--- src/rtl/prog_run_ctrl.sv ---
// prog_run_ctrl: streams a program into the mini-MIPS instruction memory,
// pulses the core's start input, then times the run until done.
// Optional watchdog on the RUN phase: define PRC_TIMEOUT_EN.
module prog_run_ctrl #(
  parameter int IW             = 9,
  parameter int AW             = 8,
  parameter int START_CYCLES   = 1,
  parameter int CNT_W          = 16,
  parameter int TIMEOUT_CYCLES = 4096
) (
  input  logic             clk,
  input  logic             reset,
  input  logic             ld_valid,
  input  logic [IW-1:0]    ld_data,
  input  logic             ld_last,
  output logic             ld_ready,
  input  logic             run_req,
  output logic             im_we,
  output logic [AW-1:0]    im_addr,
  output logic [IW-1:0]    im_wdata,
  output logic             start,
  input  logic             done,
  output logic             busy,
  output logic             finished,
  output logic             timeout,
  output logic [AW:0]      prog_len,
  output logic [CNT_W-1:0] cycle_count
);

  typedef enum logic [2:0] {S_IDLE, S_LOAD, S_START, S_RUN, S_FIN} state_t;

  // Highest memory index; a word landing here always terminates the load.
  localparam logic [AW:0] LAST_IDX = {1'b0, {AW{1'b1}}};
  localparam logic [3:0]  ST_LAST  = 4'(START_CYCLES - 1);

  state_t      state, state_nxt;
  logic [AW:0] idx;
  logic [AW:0] cur_idx;
  logic [3:0]  st_cnt;
  logic        accept;
  logic        last_word;
  logic        wd_hit;

  // State register
  always_ff @(posedge clk) begin
    if (reset) state <= S_IDLE;
    else       state <= state_nxt;
  end

  // Next state and handshake/strobe outputs
  always_comb begin
    state_nxt = state;
    ld_ready  = 1'b0;
    start     = 1'b0;
    busy      = 1'b1;
    accept    = 1'b0;
    // A word accepted in IDLE begins a fresh program at index 0.
    cur_idx   = (state == S_IDLE) ? '0 : idx;
    last_word = ld_last || (cur_idx == LAST_IDX);
    case (state)
      S_IDLE: begin
        busy     = 1'b0;
        ld_ready = 1'b1;
        accept   = ld_valid;
        if (accept)       state_nxt = last_word ? S_START : S_LOAD;
        else if (run_req) state_nxt = S_START;
      end
      S_LOAD: begin
        ld_ready = 1'b1;
        accept   = ld_valid;
        if (accept && last_word) state_nxt = S_START;
      end
      S_START: begin
        // Hold start off while the trailing memory write is still out.
        start = ~im_we;
        if (start && (st_cnt == ST_LAST)) state_nxt = S_RUN;
      end
      S_RUN: begin
        if (done || wd_hit) state_nxt = S_FIN;
      end
      S_FIN: state_nxt = S_IDLE;
      default: state_nxt = S_IDLE;
    endcase
  end

  // Memory write pipeline, load bookkeeping, run status
  always_ff @(posedge clk) begin
    if (reset) begin
      im_we       <= 1'b0;
      im_addr     <= '0;
      im_wdata    <= '0;
      idx         <= '0;
      prog_len    <= '0;
      finished    <= 1'b0;
      cycle_count <= '0;
      st_cnt      <= '0;
    end else begin
      im_we <= accept;
      if (accept) begin
        im_addr  <= cur_idx[AW-1:0];
        im_wdata <= ld_data;
        idx      <= cur_idx + (AW+1)'(1);
        if (last_word) prog_len <= cur_idx + (AW+1)'(1);
      end
      if (state == S_IDLE && (accept || run_req)) begin
        finished    <= 1'b0;
        cycle_count <= '0;
      end
      if (state != S_START) st_cnt <= '0;
      else if (start)       st_cnt <= st_cnt + 4'd1;
      if (state == S_RUN) begin
        if (done || wd_hit) finished <= 1'b1;
        // The done cycle itself is not counted; the watchdog cycle is.
        if (!done && (cycle_count != {CNT_W{1'b1}}))
          cycle_count <= cycle_count + CNT_W'(1);
      end
    end
  end

`ifdef PRC_TIMEOUT_EN
  localparam int              WD_W    = $clog2(TIMEOUT_CYCLES + 1);
  localparam logic [WD_W-1:0] WD_LAST = WD_W'(TIMEOUT_CYCLES - 1);

  logic [WD_W-1:0] wd_cnt;
  logic            timeout_q;

  assign wd_hit  = (state == S_RUN) && (wd_cnt == WD_LAST);
  assign timeout = timeout_q;

  // Watchdog: counts RUN cycles; done in the same cycle takes priority
  always_ff @(posedge clk) begin
    if (reset) begin
      wd_cnt    <= '0;
      timeout_q <= 1'b0;
    end else begin
      wd_cnt <= (state == S_RUN) ? wd_cnt + WD_W'(1) : '0;
      if (state == S_IDLE && (accept || run_req)) timeout_q <= 1'b0;
      else if (wd_hit && !done)                   timeout_q <= 1'b1;
    end
  end
`else
  assign wd_hit  = 1'b0;
  assign timeout = 1'b0;
`endif

endmodule

--- config.mk ---
export PLATFORM = asap7
export DESIGN_NAME = prog_run_ctrl
export DESIGN_NICKNAME = d
export VERILOG_FILES = /design/src/rtl/prog_run_ctrl.sv
export SDC_FILE = /design/constraint.sdc
export NUM_CORES = 1
export LEC_CHECK = 0
export BUFFER_PORTS_ARGS = -buffer_cell BUFx2_ASAP7_75t_R
export CORE_AREA = 1 1 13.1 13.3
export CORNER = BC
export CTS_CLUSTER_SIZE = 16
export DETAILED_ROUTE_END_ITERATION = 7
export DIE_AREA = 0 0 14.1 14.3
export PLACE_DENSITY = 0.49
export SLEW_MARGIN = 40
export SYNTH_ARGS = -nofsm -noshare
export SYNTH_HDL_FRONTEND = slang
export SYNTH_SLANG_ARGS = --single-unit
--- constraint.sdc ---
# times in ps, capacitances in fF
create_clock -name clk -period 220 [get_ports clk]
set_input_delay 33 -clock clk [delete_from_list [all_inputs] [get_ports clk]]
set_output_delay 33 -clock clk [all_outputs]
set_load 0.5 [all_outputs]
* Word level (Yosys, flattened, before mapping)
Cells that the tools add are included.
Word-level totals: flip-flop bits (word level) 60, bits in latches 0, bits in writable memories 0, memory bits (read-only) 0, output and inout port bits 48, word-level logic and storage cells 54, memories kept 0
Operators by class: add/subtract/negate cells 3, multiply operators 0, divide/modulo/power cells 0, order comparisons 0, equal/unequal tests 10, shifts and indexed selects 0, muxes and demuxes 18, bitwise gates (word level) 1, reductions and logical operators 13
Operators with widths (number):
- $mux 16 | 3
- $add 16x1->16 const B | 1
- $ne 16x16->1 const B | 1
- $mux 3 | 5
- $pmux 3 s4 | 1
- $add 9x1->9 const B | 1
- $eq 9x8->1 const B | 1
- $mux 9 | 1
- $mux 1 | 7
- $eq 3x2->1 const B | 2
- $ne 2x2->1 const B | 3
- $add 4x1->4 const B | 1
- $logic_and 1x1->1 | 4
- $logic_not 4->1 | 1
- $reduce_and 4->1 | 1
- $reduce_or 2->1 | 2
- $eq 3x1->1 const B | 1
- $logic_not 3->1 | 1
- $ne 3x2->1 const B | 1
- $ne 3x3->1 const B | 1
- $logic_or 1x1->1 | 2
- $mux 2 | 1
- $reduce_and 2->1 | 1
- $logic_not 1->1 | 1
- $not 1->1 | 1

* Longest topological paths before layout
Gate-level depths: netlist of run 1.
word-level depth 8, gate-level depth with buffers 8, gate-level depth less buffers 5

* Least setup slack after synthesis of run 1
Ideal clock, no wire load.
path type register to register, start register cycle_count[1], end register cycle_count[15], setup time 15.3 ps, arrival time 201.6 ps, slack 3.1 ps, cell stages (with the launch flop) 7, period minus slack after synthesis 216.9 ps, cells stage by stage DFFHQNx1 > BUFx6f > OR5x1 > OR5x1 > OR5x1 > NOR2x1 > AO22x1
On the way: cells in the longest elaborated chain, start to end 4
RTL lines:
- start, declared | line 27 | output logic [CNT_W-1:0] cycle_count
- start signal, assigned | line 115 | cycle_count <= cycle_count + CNT_W'(1);
- parallel branches: the longest is 2 deep, another holds $add 16x1->16
- $mux 16 * | line 114 | if (!done && (cycle_count != {CNT_W{1'b1}}))
- $mux 16 * | line 111 | if (state == S_RUN) begin
Every way passes the cells marked *. A chain may end at the register's enable or synchronous reset.

* Worst setup path in the final report of run 1
start register state[0], end output port busy
On the way: cells in the longest elaborated chain, start to end 2
RTL lines:
- start, declared | line 36 | state_t state, state_nxt;
- start signal, assigned | line 47 | else state <= state_nxt;
- $logic_not 3->1 | line 60 | case (state)
- $mux 1 | line 60
- end, declared | line 23 | output logic busy,
No other way between the ends.

==> flow_summary.toml, run 1 <==
[cts]
clkSlewWorstSetupHoldPaths_ps = 15
clk_latency_ps = 46
htree_levels = 3
cts.sinks = 60
cts_buffers = 9
cts_tree = "done"
root_buffer = "BUFx4"
cts_buffer_depth = 2

[critical_path]
cp.required_ps = 187
path_buf_inv = 3
startpoint_type = "register"
critPathMaxStageDelay_ps = 46
cp_top_family = "buffers and inverters"
crit_arrival_ps = 172
end_kind = "output pin"
crit_path_cell_trace = "AND3x2 > BUFx3 > INVx2 > BUFx2"
critPathSlowestCell = "DFFHQNx1"
cp_max_fo = 11
worstSetupPathType = "reg2out"

[synth]
ys_seq_elements = 60
ys_async_sr_fraction = 0
synth_top_cell_area_share = 0.408
ys_top_cells_by_area = "DFFHQNx1 (41%), INVx1 (5.9%), OA211x2 (4.9%)"
synth_nets = 353
yosysUniqueCellTypes = 34
synth_ff_type = "DFFHQNx1"
syn_area_sq_um = 42.9
yosysMostFrequentCell = "DFFHQNx1"
synth.largest_area_cell = "DFFHQNx1"
synth_commonest_cells = "DFFHQNx1 (60), INVx1 (58), OR2x2 (19), OA211x2 (18), AND2x2 (17)"
ys_seq_area_frac = 0.408
ys_warn_count = 1
syn_avg_cell_area_sq_um = 0.127
netlist_instances = 338

[run]
maxCapViolCount = 0

[drt]
drt_iter0_drc = 39
drc = 0
vias = 3007
first_pass_iters = 4
ant_nets = 0
totalWireLength_microns = 865
vias_per_cell = 5.88
wl_per_cell_microns = 1.69

[power]
switching_share = 0.330
internal_power_mw = 0.862
seq_power_share = 0.412
p_leak_nw = 32.9
power_mw = 1.29
irDropWorstVdd_mv = 4.22
power_per_cell_area_mw_per_mm2 = 24700
switching_power_mw = 0.425
clkPwrFrac = 0.229
combPwrFrac = 0.359

[floorplan]
dieArea_sq_um = 202
num_io_pins = 63
fp.dieW_microns = 14.1
start_util = 0.293
rows = 45
die_y_microns = 14.3
design.core.area_sq_um = 146

[layout]
drive_gt1_frac = 0.435
utilization = 0.357
fillCellCount = 751
fin_area_sq_um = 52.2
final_nets = 431
antennaDiodeCount = 0
area_delta_synth_final_pct = 21.6

[timing]
clock.fmax_mhz = 4890
setup_tns_ps = 0
finalHoldViolations = 0
drv_slew = 0
tightest_slew_ps = 60.1
period_share = 0.930
setup_ws_ps = 15.4
fin_skew_ps = 2.86
period_minus_slack_ps = 205
relSlewSlack = 0.812
setup_viol = 0
rsz0062_at_grt = "false"

[hold_path]
min_path_type = "in2reg"

[place]
place_congestion = 0.524
postPlaceCellArea_sq_um = 50.5
io_buffer_count = 61
dp_slack_ps = 14.8
dp_hpwl_microns = 661

[global_route]
grt_busiest_layer = "M2"
use_m3 = 0.0906
m4_usage = 0.0280
grt_use_m2 = 0.132
grt_max_degree = 23
grt_pass1_wl_microns = 1420
grt_pass1_vias = 2905
track_usage = 0.0553
grt_overflow = 0

[status]
status = "finished clean"
worst register-to-register path: cells and delay by family, from the launching register on:
kind / cells / stage delay, ps
flops: 1 / 45
buf+inv: 1 / 17
simple gates: 4 / 123
compound gates: 1 / 17
registers in the layout, summed over array words and instances, names as in the netlist:
name and count:
im_wdata 9, cycle_count 16, idx 9, finished 1, im_addr 8, state 3, st_cnt 4, prog_len 9
im_we 1
power groups by stage:
stage | logic (mW) | registers [mW] | clock network, mW
after floorplan | 0.361 | 0.540 | 0
after global placement | 0.460 | 0.545 | 0
after detailed placement | 0.459 | 0.545 | 0
after CTS | 0.461 | 0.530 | 0.301
after global routing | 0.493 | 0.532 | 0.315
final | 0.462 | 0.530 | 0.294
layer usage:
layer | up-vias | wire length (microns)
M1 | 1278 | -
M2 | 1575 | 399
M3 | 124 | 356
M4 | 30 | 78
M5 | 0 | 30
M6 | 0 | 0
M7 | - | 0
worst paths after layout:
kind / start / to / slack, ps / depth (start not counted)
max: state[0]$_SDFFE_PP0P_ / busy / 15 / 4
min: ld_last / prog_len[8]$_SDFFE_PP0P_ / 10 / 3
max reg2reg: state[0]$_SDFFE_PP0P_ / cycle_count[13]$_SDFF_PP0_ / 16 / 6
min reg2reg: cycle_count[9]$_SDFF_PP0_ / cycle_count[9]$_SDFF_PP0_ / 40 / 1
per-stage QoR:
step | instances | hold WS, ps
floorplan | 338 | 33.0
global placement | 493 | 39.1
detailed placement | 493 | 39.3
CTS | 510 | 9.20
global route | 511 | 8.34
finish | 511 | 10.1
final cells by class:
cell class / instances / area [sq um] / share of cell area
multi-input combinational: 196 / 21.0 / 0.402
sequential: 60 / 17.5 / 0.335
tie: 1 / 0.0437 / 0.000838
timing repair buffer: 90 / 6.97 / 0.134
clock buffer: 15 / 1.44 / 0.0277
clock inverter: 1 / 0.0729 / 0.00140
tap: 90 / 2.62 / 0.0503
inverter: 58 / 2.55 / 0.0489
cells in the final DEF (no fill, tap or decap), drive strengths merged:
cell / count
AND2: 17
AND3: 14
AND4: 5
AND5: 1
AO21: 10
AO22: 3
AO32: 2
AOI21: 6
AOI211: 5
AOI221: 3
BUF: 105
DFFHQN: 60
INV: 59
NAND2: 14
NAND3: 2
NOR2: 14
NOR3: 3
OA21: 9
OA211: 18
OAI21: 12
OAI22: 2
OR2: 19
OR3: 11
OR4: 11
OR5: 5
TIELO: 1
XNOR2: 6
XOR2: 4
timing repair:
action / CTS / global route
resized for setup: 0 / 2
setup endpoints to repair: 0 / 1
hold buffers: 1 / 0
hold endpoints to repair: 1 / 0
setup buffers: 0 / 1
cell families after synthesis:
family          count (synthesis)  share of synthesized area
flops                          60                      0.408
compound gates                 70                      0.196
simple gates                  116                      0.255
xor+xnor                       10                     0.0374
other cells                     1                    0.00102
buf+inv                        81                      0.103
(Power assumes the default switching activity.)
==> run 2: changes to the inputs <==
--- a/config.mk
+++ b/config.mk
@@ -11,7 +11,7 @@
 export CTS_CLUSTER_SIZE = 16
 export DETAILED_ROUTE_END_ITERATION = 7
 export DIE_AREA = 0 0 14.1 14.3
-export PLACE_DENSITY = 0.49
+export PLACE_DENSITY = 0.48
 export SLEW_MARGIN = 40
 export SYNTH_ARGS = -nofsm -noshare
 export SYNTH_HDL_FRONTEND = slang
==> constraint.sdc (replaced) <==
# times in ps, capacitances in fF
create_clock -name clk -period 230 [get_ports clk]
set_input_delay 34.5 -clock clk [delete_from_list [all_inputs] [get_ports clk]]
set_output_delay 34.5 -clock clk [all_outputs]
set_load 0.5 [all_outputs]
==> flow_summary.toml, run 2 (synthesized netlist as in run 1, its figures left out) <==
[timing]
setup_tns_ps = 0
period_share = 0.947
rsz0062_at_grt = "false"
holdWs_ps = 9.78
relSlewSlack = 0.810
finalHoldViolations = 0
fin_skew_ps = 2.20
setup_viol = 0
tightest_slew_ps = 60.9
drv_slew = 0
period_minus_slack_ps = 218
clock.fmax_mhz = 4590

[layout]
utilization = 0.358
multi_input_area_sq_um = 21.0
largest_register_ffs = 16
final_common_cell = "BUFx2"
antennaDiodeCount = 0
largest_register = "cycle_count"
drive_gt1_frac = 0.423
fillCellCount = 745
final_nets = 426
final_cell_mix = "BUFx2 (63), DFFHQNx1 (60), INVx1 (58)"
seqCellArea_sq_um = 17.5
instances_no_fill = 506
area_delta_synth_final_pct = 22.2

[hold_path]
worstHoldStart = "ld_last"
min_path_type = "in2reg"

[drt]
wl_per_cell_microns = 1.78
drc = 0
vias = 3139
first_pass_iters = 2
vias_per_cell = 6.20
drt_iter0_drc = 23
totalWireLength_microns = 899
ant_nets = 0

[status]
status = "finished clean"

[cts]
postCtsSetupBuffers = 0
cts_tree = "done"
cts_buffer_depth = 2
cts.sinks = 60
htree_levels = 3
root_buffer = "BUFx4"
clkSlewWorstSetupHoldPaths_ps = 16
cts_buffers = 9
post_cts_resized = 0
postCtsHoldBufs = 1
clk_latency_ps = 46

[critical_path]
startpoint_type = "register"
crit_arrival_ps = 183
reg2reg_from = "cycle_count[4]$_SDFF_PP0_"
end_kind = "output pin"
cp_max_fo = 11
worstSetupPathType = "reg2out"
startpoint = "state[0]$_SDFFE_PP0P_"
cp.required_ps = 196

[place]
place_congestion = 0.522
dp_hpwl_microns = 649
place_inst = 489
io_buffer_count = 61

[global_route]
grt_use_m2 = 0.131
grt_busiest_layer = "M2"
grt_max_degree = 25
m4_usage = 0.0258
use_m3 = 0.104
track_usage = 0.0577
grt_overflow = 0
grt_pass1_vias = 3019
grt_pass1_wl_microns = 1470

[floorplan]
rows = 45
design.core.area_sq_um = 146
num_io_pins = 63
fp.dieW_microns = 14.1
die_y_microns = 14.3
start_util = 0.293
dieArea_sq_um = 202

[run]
maxCapViolCount = 0

[power]
irDropWorstVdd_mv = 5.84
power_mw = 1.34
power_per_cell_area_mw_per_mm2 = 25500
p_leak_nw = 33.0
-- run 2: changes by cell type in the layout (fill, tap and decap cells not counted) --
| cell | delta |
|---|---|
| BUFx6f | +1 |
| AND3x2 | -1 |
| INVx2 | -1 |
| BUFx2 | -3 |
| AND3x1 | +1 |
| BUFx24 | +1 |
| BUFx12 | +2 |
| INVx1 | +1 |
| BUFx3 | -6 |
-- run 2: final timing paths --
check                                             endpoint  slack (ps)  cells past startpoint
worst max register to register  cycle_count[15]$_SDFF_PP0_          24                      5
worst min register to register   cycle_count[9]$_SDFF_PP0_          40                      1
worst max-delay path                                  busy          12                      4
worst min-delay path              prog_len[8]$_SDFFE_PP0P_          10                      3
-- run 2: worst max-delay path, stage by stage (launching register included) --
cell,delay [ps]
DFFHQNx1,47
AND3x1,29
BUFx3,25
INVx1,17
BUFx2,18
-- run 2: layout make-up --
class / count / share of cell area
well taps: 90 / 0.0500
clock buffers: 15 / 0.0406
flip-flops and latches: 60 / 0.334
multi-input cells: 196 / 0.400
repair buffers: 85 / 0.126
clock inverters: 1 / 0.00139
inverters: 58 / 0.0484
tie cells: 1 / 0.000834
-- run 2: stage by stage --
| step | cell area [sq um] | worst slack [ps] |
|---|---|---|
| 6_report | 52.4 | 12.3 |
| 5_1_grt | 52.4 | 4.07 |
| 4_1_cts | 52.4 | 10.7 |
| 3_5_place_dp | 50.2 | 20.1 |
| 3_3_place_gp | 50.2 | 22.6 |
| 2_1_floorplan | 42.9 | 13.1 |
-- run 2: metal layers --
layer	routed length, microns	vias up
M6	0	0
M3	406	169
M4	76	46
M7	0	-
M5	31	0
M2	384	1656
M1	-	1268
-- run 2: power by group --
part / internal [mW] / switching (mW)
combinational: 0.201 / 0.237
clock: 0.237 / 0.153
sequential: 0.479 / 0.0284
total: 0.917 / 0.419
